`config.mk`:
```
export PLATFORM = ihp-sg13g2
export DESIGN_NAME = cc_membus_controller
export DESIGN_NICKNAME = d
export VERILOG_FILES = /design/src/rtl/cc_membus_pkg.sv /design/src/rtl/cc_membus_timeout_cnt.sv /design/src/rtl/cc_membus_controller.sv
export SDC_FILE = /design/constraint.sdc
export NUM_CORES = 1
export LEC_CHECK = 0
export BUFFER_PORTS_ARGS = -buffer_cell sg13g2_buf_4
export CAP_MARGIN = 10
export CORE_AREA = 25 25 131 134
export DETAILED_ROUTE_END_ITERATION = 8
export DIE_AREA = 0 0 156 159
export PLACE_DENSITY_LB_ADDON = 0.1
export SYNTH_ARGS = -nofsm -noshare
export SYNTH_HDL_FRONTEND = slang
export SYNTH_SLANG_ARGS = --single-unit
```
`constraint.sdc`:
```
create_clock -name CC_MEMBUS_CONTROLLER_CLOCK_50 -period 0.9 [get_ports CC_MEMBUS_CONTROLLER_CLOCK_50]
set_input_delay 0.18 -clock CC_MEMBUS_CONTROLLER_CLOCK_50 [delete_from_list [all_inputs] [get_ports CC_MEMBUS_CONTROLLER_CLOCK_50]]
set_output_delay 0.18 -clock CC_MEMBUS_CONTROLLER_CLOCK_50 [all_outputs]
set_load 0.02 [all_outputs]
```
`src/rtl/cc_membus_pkg.sv`:
```
// cc_membus_pkg -- shared types and defaults for the memory-bus writeback
// controller.
//   state_e          : controller FSM states
//   DATAWIDTH_DEF    : default data bus width
//   ADDRWIDTH_DEF    : default address width
//   TIMEOUT_DEF      : default memory-ack timeout in cycles (2..255)
//   TIMEOUT_CNT_W    : counter width able to hold any legal timeout
package cc_membus_pkg;

  localparam int DATAWIDTH_DEF = 32;
  localparam int ADDRWIDTH_DEF = 32;
  localparam int TIMEOUT_DEF   = 16;
  localparam int TIMEOUT_CNT_W = 8;

  typedef enum logic [2:0] {
    IDLE    = 3'd0,
    ALU_WB  = 3'd1,
    MEM_REQ = 3'd2,
    MEM_WB  = 3'd3,
    ERR     = 3'd4
  } state_e;

endpackage

```
`src/rtl/cc_membus_timeout_cnt.sv`:
```
// cc_membus_timeout_cnt -- counts consecutive cycles spent waiting for a
// memory ack and flags the last cycle of the allowed window.
// Only instantiated when CC_MEMBUS_TIMEOUT_EN is defined.
// Ports:
//   gclk       in  clock, rising edge
//   grst_n     in  asynchronous reset, active-low
//   en_i       in  1 while the controller is waiting in MEM_REQ
//   expired_o  out 1 during the final counted cycle (cycle TIMEOUT_CYCLES)
module cc_membus_timeout_cnt
  import cc_membus_pkg::*;
#(
  parameter int TIMEOUT_CYCLES = TIMEOUT_DEF
) (
  input  logic gclk,
  input  logic grst_n,
  input  logic en_i,
  output logic expired_o
);

  logic [TIMEOUT_CNT_W-1:0] cnt_q, cnt_d;

  // cnt_q holds the number of wait cycles already completed, so it reads 0
  // in the first MEM_REQ cycle; leaving MEM_REQ clears it for the next load.
  always_comb begin
    cnt_d = '0;
    if (en_i) cnt_d = cnt_q + TIMEOUT_CNT_W'(1);
  end

  always_ff @(posedge gclk or negedge grst_n) begin
    if (!grst_n) cnt_q <= '0;
    else         cnt_q <= cnt_d;
  end

  assign expired_o = en_i && (cnt_q == TIMEOUT_CNT_W'(TIMEOUT_CYCLES - 1));

endmodule

```
`src/rtl/cc_membus_controller.sv`:
```
// cc_membus_controller -- sequences ALU-result and memory-load writebacks
// into the register file, one operation at a time.
// Optional feature: define CC_MEMBUS_TIMEOUT_EN to abort a load that gets
// no mem_ack within TIMEOUT_CYCLES cycles (one-cycle timeout_err pulse).
// Ports:
//   CC_MEMBUS_CONTROLLER_CLOCK_50     in  clock, rising edge
//   CC_MEMBUS_CONTROLLER_RESET_InLow  in  async reset, active-low
//   op_valid/op_ready                 op handshake (ready only in IDLE)
//   op_is_load/op_addr/op_rd_index    operation kind, load address, dest reg
//   mem_rd_req/mem_addr               read request to main memory
//   mem_ack/mem_data_in               memory data return
//   mem_data_out                      latched load data for the external mux
//   mux_rd_sel                        external mux select (1 = memory)
//   wb_en/wb_index                    register-file write strobe and index
//   timeout_err                       one-cycle timeout pulse
module cc_membus_controller
  import cc_membus_pkg::*;
#(
  parameter int DATAWIDTH_BUS  = DATAWIDTH_DEF,
  parameter int ADDRWIDTH_BUS  = ADDRWIDTH_DEF,
  parameter int TIMEOUT_CYCLES = TIMEOUT_DEF
) (
  input  logic                     CC_MEMBUS_CONTROLLER_CLOCK_50,
  input  logic                     CC_MEMBUS_CONTROLLER_RESET_InLow,
  input  logic                     op_valid,
  output logic                     op_ready,
  input  logic                     op_is_load,
  input  logic [ADDRWIDTH_BUS-1:0] op_addr,
  input  logic [4:0]               op_rd_index,
  output logic                     mem_rd_req,
  output logic [ADDRWIDTH_BUS-1:0] mem_addr,
  input  logic                     mem_ack,
  input  logic [DATAWIDTH_BUS-1:0] mem_data_in,
  output logic [DATAWIDTH_BUS-1:0] mem_data_out,
  output logic                     mux_rd_sel,
  output logic                     wb_en,
  output logic [4:0]               wb_index,
  output logic                     timeout_err
);

  logic clk, rst_n;
  assign clk   = CC_MEMBUS_CONTROLLER_CLOCK_50;
  assign rst_n = CC_MEMBUS_CONTROLLER_RESET_InLow;

  state_e                   state_q, state_d;
  logic [ADDRWIDTH_BUS-1:0] addr_q, addr_d;
  logic [4:0]               rd_q, rd_d;
  logic [DATAWIDTH_BUS-1:0] data_q, data_d;
  logic                     timeout_hit;

`ifdef CC_MEMBUS_TIMEOUT_EN
  cc_membus_timeout_cnt #(
    .TIMEOUT_CYCLES(TIMEOUT_CYCLES)
  ) u_timeout_cnt (
    .gclk      (clk),
    .grst_n    (rst_n),
    .en_i      (state_q == MEM_REQ),
    .expired_o (timeout_hit)
  );
  assign timeout_err = (state_q == ERR);
`else
  // Without the timeout option a load waits for its ack indefinitely.
  assign timeout_hit = 1'b0;
  assign timeout_err = 1'b0;
`endif

  // Gated by reset so every output, including op_ready, reads 0 while reset
  // is held and ready rises as soon as reset releases.
  assign op_ready = rst_n && (state_q == IDLE);

  always_comb begin
    state_d = state_q;
    addr_d  = addr_q;
    rd_d    = rd_q;
    data_d  = data_q;
    unique case (state_q)
      IDLE: begin
        if (op_valid && op_ready) begin
          addr_d  = op_addr;
          rd_d    = op_rd_index;
          state_d = op_is_load ? MEM_REQ : ALU_WB;
        end
      end
      ALU_WB: state_d = IDLE;
      MEM_REQ: begin
        // An ack in the final counted cycle is checked first, so it wins.
        if (mem_ack) begin
          data_d  = mem_data_in;
          state_d = MEM_WB;
        end else if (timeout_hit) begin
          state_d = ERR;
        end
      end
      MEM_WB:  state_d = IDLE;
      ERR:     state_d = IDLE;
      default: state_d = IDLE;
    endcase
  end

  always_ff @(posedge clk or negedge rst_n) begin
    if (!rst_n) begin
      state_q <= IDLE;
      addr_q  <= '0;
      rd_q    <= '0;
      data_q  <= '0;
    end else begin
      state_q <= state_d;
      addr_q  <= addr_d;
      rd_q    <= rd_d;
      data_q  <= data_d;
    end
  end

  assign mem_rd_req   = (state_q == MEM_REQ);
  assign mem_addr     = addr_q;
  assign mem_data_out = data_q;
  assign mux_rd_sel   = (state_q == MEM_WB);
  assign wb_en        = (state_q == ALU_WB) || (state_q == MEM_WB);
  assign wb_index     = rd_q;

endmodule

```
* After elaboration in Yosys (flattened, before gate mapping)
Index checks and enable logic that the tools add are counted.
** Word-level totals
- Register bits :: 72
- Bits of input ports :: 74
- Word-level logic and storage cells :: 20
** Operators by class
- Equality and inequality tests :: 5
- Multiplexer cells :: 4
- Reduce and logical (&&, ||, !) cells :: 7
** Operators by type and width (count)
- $eq A3 B2 Y1 const B :: 2
- $mux W3 :: 2
- $pmux W3 S2 :: 1
- $reduce_and A2 Y1 :: 3
- $ne A2 B1 Y1 const B :: 2
- $eq A3 B1 Y1 const B :: 1
- $logic_not A3 Y1 :: 1
- $logic_and A1 B1 Y1 :: 2
- $mux W2 :: 1
- $logic_or A1 B1 Y1 :: 1

* Logic depth before layout (Yosys ltp)
Gate-level depths: netlist (run 1).
- Depth after elaboration :: 5
- Gate-level depth with buffers :: 5
- Gate-level depth less buffers :: 3

* Worst setup path before layout (run 1)
OpenSTA, ideal clock, no wires.
- Path type :: flip-flop to flip-flop
- From :: register state_q[0]
- To :: register data_q[10], in the netlist mem_data_out[10]
- Data arrival time :: 0.784 ns
- Required time :: 0.781 ns
- Slack :: -0.002 ns
- Cell stages (with the launch flop) :: 5
- Path buffers :: 1
- Path through :: dfrbpq_1 > nor2b_2 > nand2_2 > buf_8 > mux2_1
** On the way
- Longest elaborated chain between the ends :: 2
** Ends and longest elaborated chain
- start: declaration :: line cc_membus_controller.sv:45 : state_e state_q, state_d;
- start signal: assignment :: line cc_membus_controller.sv:107 : state_q <= state_d;
- $eq A3 B2 Y1
- named net mem_rd_req :: line cc_membus_controller.sv:30 : output logic mem_rd_req,
- $reduce_and A2 Y1 (no source line)
- end signal: assignment :: line cc_membus_controller.sv:110 : data_q <= data_d;
- end: declaration :: line cc_membus_controller.sv:48 : logic [DATAWIDTH_BUS-1:0] data_q, data_d;
The timed path passes the listed nets, and every way through them passes these cells.
A chain may end at the register's enable or synchronous reset.

* Worst setup path in the final report (run 1)
- From :: register state_q[0]
- To :: output mux_rd_sel
** On the way
- Longest elaborated chain between the ends :: 1
** Ends and longest elaborated chain
- $eq A3 B2 Y1 :: line cc_membus_controller.sv:117 : assign mux_rd_sel = (state_q == MEM_WB);
- end: declaration :: line cc_membus_controller.sv:35 : output logic mux_rd_sel,
No other way between the ends.

==> summary.txt, run 1 <==
Outcome
  • Status: finished, violations left
  • Violated checks: fanout limit, setup timing

Min path
  • WHS Endpoint: wb_index[0]
  • Hold Path Class: input pin to flip-flop
  • Hold Startpoint: op_rd_index[0]
  • Hold path cells: 2

Yosys
  • Mapped cell area: about 5100 sq um
  • Net Count, Synth: ~240
  • Area leader, netlist: dfrbpq_1
  • Register area share after synthesis: 0.684
  • Distinct cells, synth: 17
  • Top-area cell type share of the netlist area: 0.684
  • Top cells by area, synth: dfrbpq_1 68%, mux2_1 24%, buf_16 2.7%, buf_8 1.4%, mux2_2 0.78%
  • Synth Area per Inst: 31.4 sq um
  • Yosys warnings: 1
  • Cell count after synthesis: around 160
  • Flop and latch count out of synthesis: just over 70

Layout
  • Final net count: approximately 430
  • Final Instance Count excl. Fillers: about 370
  • Diodes inserted: 0
  • Area growth syn-to-layout: 56.7%
  • Share of layout cells above drive strength 1: 0.507
  • Design area: approximately 8000 sq um

Drt
  • WL per Instance: ~33 microns
  • Vias per cell: between 5 and 6
  • Antenna viol nets, final: 0
  • # DRC: 0
  • Via Count: between 1.5k and 2k
  • First-pass DRT Iterations: 4
  • DRT iter0 DRCs: 70
  • Wirelength, routed: approximately 12000 microns

CTS
  • Root Buffer: buf_4
  • Clock sinks: between 70 and 80
  • CTS tree: built
  • H-tree levels: 4
  • Reg clk slew, reported paths: around 0.03 ns
  • Max clock buf depth: 2
  • Clk Latency, worst-skew pair: around 0.33 ns
  • Cts bufs inserted: 17

Die
  • Die width: 156 microns
  • Die area: around 25000 sq um
  • Die H: between 150 and 200 microns
  • I/O Pins: 148
  • Core area: about 11000 sq um
  • Starting Density: 0.457
  • N_taps: 0
  • Row count: 28

Global route
  • Vias in the first global route: between 2k and 2.5k
  • Gr ovfl total: 0
  • Gr usage total: 0.0681
  • Pin count of the biggest net entering global routing: 17
  • Initial antenna violation count: 0
  • First-pass GRT wire length: about 18000 microns

Power
  • Power per cell area: around 1800 nW/um^2
  • Peak VDD IR: 25200 uV
  • P_leak: 280 nW

Placed design
  • DP Area: about 7300 sq um
  • Post-DP HPWL: between 10000 and 15000 microns
  • Placed instance count: 330
  • Routability cong.: roughly 0.6
  • Port Buffer Count: approximately 150

Timing
  • Skew final: 0.00379 ns
  • Final min period: between 0.9 and 1 ns
  • Max-slew violation count: 0
  • Tcrit/Tclk final: 1.08
  • Fmax achieved: ~1000 MHz
  • Worst hold slack: a little under 0.04 ns
  • Hold Vio Cnt, Final: 0
  • Headroom to the max-slew limit: 0.912
  • RSZ-0062 raised after global routing: true
  • Final worst slack: -0.0734 ns
  • Max-fanout violation count: 1
  • Worst Max-Slew Pin Slew: 0.219 ns
  • # setup viols final: 36

Critical path
  • Worst EP required: ~0.72 ns
  • Worst r2r dst: mem_data_out[13]
  • Critical path launch point: state_q[0]
  • CP Class: flip-flop to output port
  • R2R depth: 6
  • Crit path DAT: 0.79 ns
  • R2r setup slk: -0.07 ns
  • Worst R2R Start: state_q[0]
  • CP startpoint kind: flip-flop
  • Crit Path Max Fanout: 4
  • Crit end category: output port

Flow run
  • Max capacitance violation total: 0
==> Yosys cell counts, drive strengths merged <==
master and instances:
nor2 1, nand4 1, and2 2, a21oi 2
dfrbpq 71, nor2b 1, inv 2, buf 8
nand3 2, mux2 69, nand2 2, tielo 1
==> layout by cell type (no fill, tap or decap) <==
cell / instances
buf_2: 8
buf_8: 29
tielo: 1
buf_1: 29
nor2b_2: 1
and2_1: 1
mux2_1: 67
nand2_2: 1
nor2_2: 1
dfrbpq_2: 2
nand2_1: 1
nand3_1: 2
dfrbpq_1: 69
a21oi_1: 2
mux2_2: 2
nand4_1: 1
buf_4: 144
inv_1: 11
and2_2: 1
==> cell type report <==
type	count	area (sq um)
fill	471	3160
clock buffer	23	435
clock inverter	9	49.0
tie	1	7.26
inverter	2	10.9
multi-input combinational	80	1360
timing repair buffer	187	2620
sequential	71	3480
==> critical path: stages, from the launching register on <==
cell	delay (ns)
dfrbpq_2	0.20
buf_2	0.08
and2_2	0.11
buf_8	0.08
==> registers in the layout, summed over array words and instances, names as in the netlist <==
register	flops
mem_addr	32
mem_data_out	32
state_q	2
wb_index	5
==> per-layer routing <==
layer / wire, microns / global-route usage / up-vias
Metal5: 0 / 0 / -
Metal4: 82 / 0 / 0
Metal3: 5840 / 0.118 / 12
Metal2: 6230 / 0.158 / 858
Metal1: - / - / 1038
==> worst max-delay path by stage <==
| stage | endpoint | cells past startpoint |
|---|---|---|
| after detailed placement | mem_data_out[13] | 4 |
| after global routing | mux_rd_sel | 3 |
| final | mux_rd_sel | 3 |
| after floorplan | mem_data_out[10] | 4 |
| after global placement | mem_addr[27] | 4 |
| after CTS | mux_rd_sel | 3 |
==> what timing repair did <==
action	4_1_cts	5_1_grt
pin swaps	1	3
hold buffers	0	0
setup endpoints to repair	66	71
setup buffers	7	4
gates cloned	0	0
resized for setup	12	10
==> stage by stage <==
step / setup TNS [ns] / setup WS [ns] / util / power (mW)
detailed placement: -0.867 / -0.0580 / 0.654 / 11.7
global route: -4.29 / -0.128 / 0.716 / 14.8
floorplan: 0 / 0.00305 / - / 9.20
finish: -1.85 / -0.0734 / 0.716 / 14.2
global placement: -0.0659 / -0.0117 / 0.654 / 11.7
CTS: -0.314 / -0.0887 / 0.708 / 14.2
==> report_power, final <==
group / switching (mW) / total (mW) / internal [mW]
clock network: 0.866 / 2.31 / 1.44
registers: 0.579 / 7.01 / 6.43
logic: 1.98 / 4.87 / 2.88
total: 3.43 / 14.2 / 10.8
==> cells by family after synthesis <==
| family | count (synthesis) | synth area share |
|---|---|---|
| other | 1 | 0.00143 |
| DFF | 71 | 0.684 |
| AOI/OAI and AO/OA | 2 | 0.00357 |
| and+or+nand+nor | 9 | 0.0175 |
| buffers and inverters | 10 | 0.0471 |
| muxes | 69 | 0.247 |
Note: power is estimated with default switching activity, not from simulation.
==> inputs of run 2 (changes only) <==
GPL_TIMING_DRIVEN = 0   (was not set)
==> run 2 against run 1 <==
Effect of this change: the run still ends with fanout limit, setup timing unresolved; register-to-register slack better by 0.02 ns; critical path depth stayed put; design area up 5.4%; die area stayed put; clock skew up 0.0016 ns; via count up 0.79%; sequential share of layout area down 2.2 points; flip-flop and latch count unchanged; maximum frequency grew 1.0%; clock power about the same; total power rose by 2.8%; sequential power is essentially flat; critical path type unchanged; largest power group unchanged.
==> summary.txt, run 2 (same netlist as run 1, synthesis figures left out) <==
Timing
  • Fmax achieved: 1040 MHz (was 1030 MHz)
  • # setup viols final: 53 (was 36)
  • Worst Max-Slew Pin Slew: 0.233 ns (was 0.219 ns)
  • Max-fanout violation count: 1 (unchanged)
  • Hold Vio Cnt, Final: 0 (unchanged)
  • Skew final: 0.00536 ns (was 0.00379 ns)
  • Final worst slack: -0.0634 ns (was -0.0734 ns)
  • Final min period: 0.963 ns (was 0.973 ns)
  • Worst hold slack: 0.0431 ns (was 0.0385 ns)
  • Max-slew violation count: 0 (unchanged)
  • RSZ-0062 raised after global routing: true (unchanged)
  • Headroom to the max-slew limit: 0.907 (was 0.912)
  • Tcrit/Tclk final: 1.07 (was 1.08)

CTS
  • Max clock buf depth: 2 (unchanged)
  • Clk Latency, worst-skew pair: 0.33 ns (about the same)
  • Clock sinks: 71 (unchanged)
  • Reg clk slew, reported paths: 0.03 ns (about the same)
  • Cts bufs inserted: 17 (unchanged)
  • H-tree levels: 4 (unchanged)
  • CTS tree: built (unchanged)
  • Cts hold-fix bufs: 0 (unchanged)
  • Root Buffer: buf_4 (unchanged)

Drt
  • Antenna viol nets, final: 0 (unchanged)
  • First-pass DRT Iterations: 4 (unchanged)
  • DRT iter0 DRCs: 64 (was 70)
  • Wirelength, routed: 12400 microns (was 12200 microns)
  • Vias per cell: 5.13 (was 5.12)
  • # DRC: 0 (unchanged)
  • WL per Instance: 33.1 microns (was 32.6 microns)
  • Via Count: 1923 (was 1908)

Layout
  • Area growth syn-to-layout: 65.1% (was 56.7%)
  • Final core utilization: 0.755 (was 0.716)
  • Final net count: 436 (was 434)
  • Most frequent cells in the layout: 144 x buf_4, 69 x dfrbpq_1, 67 x mux2_1, 29 x buf_8, 22 x buf_1 (was 144 x buf_4, 69 x dfrbpq_1, 67 x mux2_1, 29 x buf_8, 29 x buf_1)
  • Commonest non-fill, non-tap cell in the layout: buf_4 (unchanged)
  • Diodes inserted: 0 (unchanged)
  • Share of layout cells above drive strength 1: 0.525 (was 0.507)
  • FILL cells: 430 (was 471)

Critical path
  • Worst EP required: 0.72 ns (about the same)
  • CP startpoint kind: flip-flop (unchanged)
  • CP Class: flip-flop to output port (unchanged)
  • R2r setup slk: -0.05 ns (was -0.07 ns)
  • Crit path DAT: 0.78 ns (was 0.79 ns)
  • R2R depth: 7 (was 6)
  • Crit end category: output port (unchanged)
  • Crit Path Max Fanout: 5 (was 4)

Die
  • N_taps: 0 (unchanged)
  • Die area: 24800 sq um (unchanged)
  • Starting Density: 0.457 (unchanged)
  • Core area: 11100 sq um (unchanged)
  • Die width: 156 microns (unchanged)
  • Row count: 28 (unchanged)
  • I/O Pins: 148 (unchanged)
  • Die H: 159 microns (unchanged)

Global route
  • Gr ovfl total: 0 (unchanged)
  • Pin count of the biggest net entering global routing: 17 (unchanged)
  • First-pass GRT wire length: 18100 microns (was 17700 microns)
  • Vias in the first global route: 2256 (was 2211)
  • Initial antenna violation count: 0 (unchanged)
  • Gr usage total: 0.0697 (was 0.0681)

Power
  • Power per cell area: 1740 nW/um^2 (was 1780 nW/um^2)
  • Peak VDD IR: 42700 uV (was 25200 uV)
  • P_leak: 269 nW (was 280 nW)

Placed design
  • Pre-CTS setup slack: -0.892 ns (was -0.0580 ns)
  • Port Buffer Count: 146 (unchanged)
  • Post-DP HPWL: 10200 microns (was 10100 microns)
  • Routability cong.: 0.580 (was 0.584)

Min path
  • Hold Path Class: input pin to flip-flop (unchanged)
  • Hold path cells: 2 (unchanged)

Flow run
  • Max capacitance violation total: 0 (unchanged)

Outcome
  • Status: finished, violations left (unchanged)
  • Violated checks: fanout limit, setup timing (unchanged)
-- run 2: cell types whose count changed in the layout (fill, tap and decap cells not counted) --
cell | before | now
buf_16 | 0 | 11
and2_1 | 1 | 2
and2_2 | 1 | 0
buf_1 | 29 | 22
buf_2 | 8 | 6
-- run 2: repair_timing --
item	4_1_cts	5_1_grt
endpoints found under the setup margin	61	67
resized for setup	39	15
pin swaps	3	1
setup buffers	11	5
-- run 2: worst paths after layout --
| kind | start | to |
|---|---|---|
| min in group asynchronous | CC_MEMBUS_CONTROLLER_RESET_InLow | mem_data_out[31] |
| min | mem_data_in[18] | mem_data_out[18] |
| max reg2reg | state_q[0] | mem_addr[4] |
| max | state_q[0] | op_ready |
| max in group asynchronous | CC_MEMBUS_CONTROLLER_RESET_InLow | mem_data_out[27] |
| min reg2reg | mem_addr[10] | mem_addr[10] |
-- run 2: area by class of cell --
type / count / area, sq um / share of cell area
Sequential cell: 71 / 3480 / 0.415
Timing Repair Buffer: 181 / 2820 / 0.336
Multi-Input combinational cell: 80 / 1360 / 0.162
Clock buffer: 23 / 435 / 0.0518
Buffer: 8 / 229 / 0.0272
Clock inverter: 9 / 49.0 / 0.00583
Inverter: 2 / 10.9 / 0.00130
Tie cell: 1 / 7.26 / 0.000864
-- run 2: worst max-delay path, stage by stage, from the launching register on --
cell	delay [ns]
dfrbpq_2	0.20
nor2_2	0.07
and2_1	0.11
buf_8	0.08
-- run 2: metal layers --
layer | vias up | wire length, microns | track usage
Metal5 | - | 0 | 0
Metal4 | 0 | 24 | 0
Metal3 | 8 | 5950 | 0.120
Metal2 | 872 | 6440 | 0.163
Metal1 | 1043 | - | -
-- run 2: metrics by stage --
| step | setup TNS (ns) | cells | power [mW] | cell area [sq um] |
|---|---|---|---|---|
| 2_1_floorplan | 0 | 162 | 9.20 | 5090 |
| 3_3_place_gp | -15.77 | 308 | 11.7 | 7210 |
| 3_5_place_dp | -33.00 | 327 | 11.8 | 7350 |
| 4_1_cts | -2.24 | 370 | 14.6 | 8230 |
| 5_1_grt | -4.23 | 375 | 15.2 | 8400 |
| 6_report | -1.83 | 375 | 14.6 | 8400 |
-- run 2: power breakdown --
part,total (mW),switching [mW],internal (mW)
registers,7.00,0.570,6.43
logic,5.29,2.07,3.23
clock network,2.29,0.851,1.44
total,14.6,3.49,11.1
==> inputs of run 3 (changes only) <==
CORE_AREA = 25 25 126 139   (was 25 25 131 134)
DIE_AREA = 0 0 151 164   (was 0 0 156 159)
==> run 3 against run 2 <==
Effect of this change: the run still ends with fanout limit, setup timing unresolved; maximum frequency down 0.38%; design area up 0.35%; count of clock-buffer cells in the layout unchanged; first-iteration DRC count down 4.7%; sequential power about the same; non-clock buffer count down 1; die area down 0.16%; routed wire length up 2.4%; core utilization up 1.1 points; via count down 2.8%; combinational power about the same; flip-flop and latch count unchanged; critical path type unchanged; largest power group unchanged.
==> summary.txt, run 3 (same netlist as run 1, synthesis figures left out) <==
Die
  • N_taps: 0 (unchanged)
  • Die area: 24800 sq um (about the same)
  • Row count: 29 (was 28)
  • Starting Density: 0.463 (was 0.457)
  • Die width: 151 microns (was 156 microns)
  • I/O Pins: 148 (unchanged)
  • Die H: 164 microns (was 159 microns)
  • Core area: 11000 sq um (was 11100 sq um)

Drt
  • Via Count: 1869 (was 1923)
  • WL Metal3: 5630 microns (was 5950 microns)
  • DRT Metal2 WL: 7040 microns (was 6440 microns)
  • DRT iter0 DRCs: 61 (was 64)
  • Wirelength, routed: 12700 microns (was 12400 microns)
  • WL per Instance: 34.0 microns (was 33.1 microns)
  • Antenna viol nets, final: 0 (unchanged)
  • Metal4 wire length: 45 microns (was 24 microns)
  • First-pass DRT Iterations: 4 (unchanged)
  • Vias per cell: 5.00 (was 5.13)
  • # DRC: 0 (unchanged)

Timing
  • RSZ-0062 raised after global routing: true (unchanged)
  • Headroom to the max-slew limit: 0.907 (about the same)
  • Fmax achieved: 1030 MHz (was 1040 MHz)
  • Final min period: 0.967 ns (was 0.963 ns)
  • Hold Vio Cnt, Final: 0 (unchanged)
  • Final worst slack: -0.0671 ns (was -0.0634 ns)
  • Worst Max-Slew Pin Slew: 0.234 ns (was 0.233 ns)
  • Max-fanout violation count: 1 (unchanged)
  • Skew final: 0.00313 ns (was 0.00536 ns)
  • Tcrit/Tclk final: 1.07 (about the same)
  • # setup viols final: 47 (was 53)
  • Worst hold slack: 0.0359 ns (was 0.0431 ns)
  • Max-slew violation count: 0 (unchanged)

Power
  • Peak VDD IR: 12900 uV (was 42700 uV)
  • P_leak: 263 nW (was 269 nW)
  • Power per cell area: 1740 nW/um^2 (about the same)
  • Power Total: 14.6 mW (about the same)

Flow run
  • Max capacitance violation total: 0 (unchanged)

Placed design
  • Post-DP HPWL: 10400 microns (was 10200 microns)
  • Routability cong.: 0.540 (was 0.580)
  • Port Buffer Count: 146 (unchanged)
  • Placed instance count: 328 (was 327)

Global route
  • Vias in the first global route: 2188 (was 2256)
  • First-pass GRT wire length: 17800 microns (was 18100 microns)
  • Initial antenna violation count: 0 (unchanged)
  • Gr ovfl total: 0 (unchanged)
  • Pin count of the biggest net entering global routing: 17 (unchanged)
  • Gr usage total: 0.0708 (was 0.0697)

CTS
  • Reg clk slew, reported paths: 0.03 ns (about the same)
  • H-tree levels: 4 (unchanged)
  • Root Buffer: buf_4 (unchanged)
  • Clock sinks: 71 (unchanged)
  • Clk Latency, worst-skew pair: 0.33 ns (about the same)
  • CTS tree: built (unchanged)
  • Cts bufs inserted: 17 (unchanged)
  • Max clock buf depth: 2 (unchanged)

Layout
  • Commonest non-fill, non-tap cell in the layout: buf_4 (unchanged)
  • Share of layout cells above drive strength 1: 0.521 (was 0.525)
  • Diodes inserted: 0 (unchanged)
  • Area growth syn-to-layout: 65.7% (was 65.1%)
  • Final net count: 435 (was 436)
  • Final Instance Count excl. Fillers: 374 (was 375)
  • Most frequent cells in the layout: 146 x buf_4, 69 x dfrbpq_1, 67 x mux2_1, 26 x buf_8, 24 x buf_1 (was 144 x buf_4, 69 x dfrbpq_1, 67 x mux2_1, 29 x buf_8, 22 x buf_1)

Min path
  • Hold Path Class: input pin to flip-flop (unchanged)
  • Hold Startpoint: mem_data_in[4] (was mem_data_in[18])

Outcome
  • Violated checks: fanout limit, setup timing (unchanged)
  • Status: finished, violations left (unchanged)

Critical path
  • Worst EP required: 0.72 ns (about the same)
  • Critical Path Max Stage Delay: 0.20 ns (about the same)
  • CP startpoint kind: flip-flop (unchanged)
  • Crit path DAT: 0.79 ns (was 0.78 ns)
  • Worst R2R Start: state_q[1] (was state_q[0])
  • Crit path cell chain: nor2_2 -> and2_1 -> buf_8 (unchanged)
  • Critical path launch point: state_q[0] (unchanged)
  • Crit path buf inv count: 1 (unchanged)
  • Slowest CP cell: dfrbpq_2 (unchanged)
  • Crit end category: output port (unchanged)
  • CP Class: flip-flop to output port (unchanged)
  • Crit Path Max Fanout: 5 (unchanged)
  • Top delay family on crit path: flip-flops (unchanged)
-- run 3: cell count changes in the layout (fill, tap and decap cells not counted) --
cell    delta
buf_2      -4
and2_2     +1
and2_1     -1
buf_8      -3
buf_4      +2
buf_16     +2
buf_1      +2
-- run 3: stage by stage --
step | utilization | area (sq um) | setup TNS [ns] | setup slack, ns
after floorplan | - | 5090 | 0 | 0.00305
after global placement | 0.656 | 7210 | -15.40 | -0.431
after detailed placement | 0.669 | 7350 | -46.30 | -1.05
after CTS | 0.754 | 8290 | -0.706 | -0.0773
after global routing | 0.766 | 8430 | -4.68 | -0.131
final | 0.766 | 8430 | -1.10 | -0.0671
-- run 3: layout make-up --
type                            instances  area (sq um)
Buffer                                  6           203
Clock buffer                           23           435
Clock inverter                          9          49.0
Fill cell                             406          2570
Inverter                                2          10.9
Multi-Input combinational cell         80          1360
Sequential cell                        71          3480
Tie cell                                1          7.26
Timing Repair Buffer                  182          2880
-- run 3: repair_timing --
item | in CTS | in global routing
resized for setup | 46 | 12
pin swaps | 2 | 2
endpoints found under the hold margin | 0 | 0
setup buffers | 15 | 4
gates cloned | 0 | 0
hold buffers | 0 | 0
endpoints found under the setup margin | 64 | 69
-- run 3: worst reg2reg max path, stage by stage (launching register included) --
cell and delay (ns):
dfrbpq_2 0.20, nor2b_2 0.14, nand2_2 0.10, buf_8 0.11, buf_16 0.08, buf_16 0.08, mux2_1 0.14
-- run 3: worst paths after layout --
path                                     to  slack [ns]  depth (start not counted)
setup / recovery                   op_ready       -0.07                          3
hold / removal              mem_data_out[4]        0.04                          2
setup reg to reg           mem_data_out[13]       -0.05                          6
hold reg to reg                mem_addr[13]        0.32                          1
max in group asynchronous  mem_data_out[24]        0.12                          4
min in group asynchronous  mem_data_out[31]        0.05                          1
-- run 3: per-layer routing --
layer   GRT usage  up-vias  share of wire
Metal1          -     1042              -
Metal2      0.180      823           0.55
Metal3      0.111        4           0.44
Metal4          0        0         0.0035
Metal5          0        -              0
-- run 3: power by group --
part | switching, mW | total [mW] | internal [mW]
clock | 0.883 | 2.33 | 1.44
sequential | 0.581 | 7.01 | 6.42
combinational | 2.07 | 5.31 | 3.25
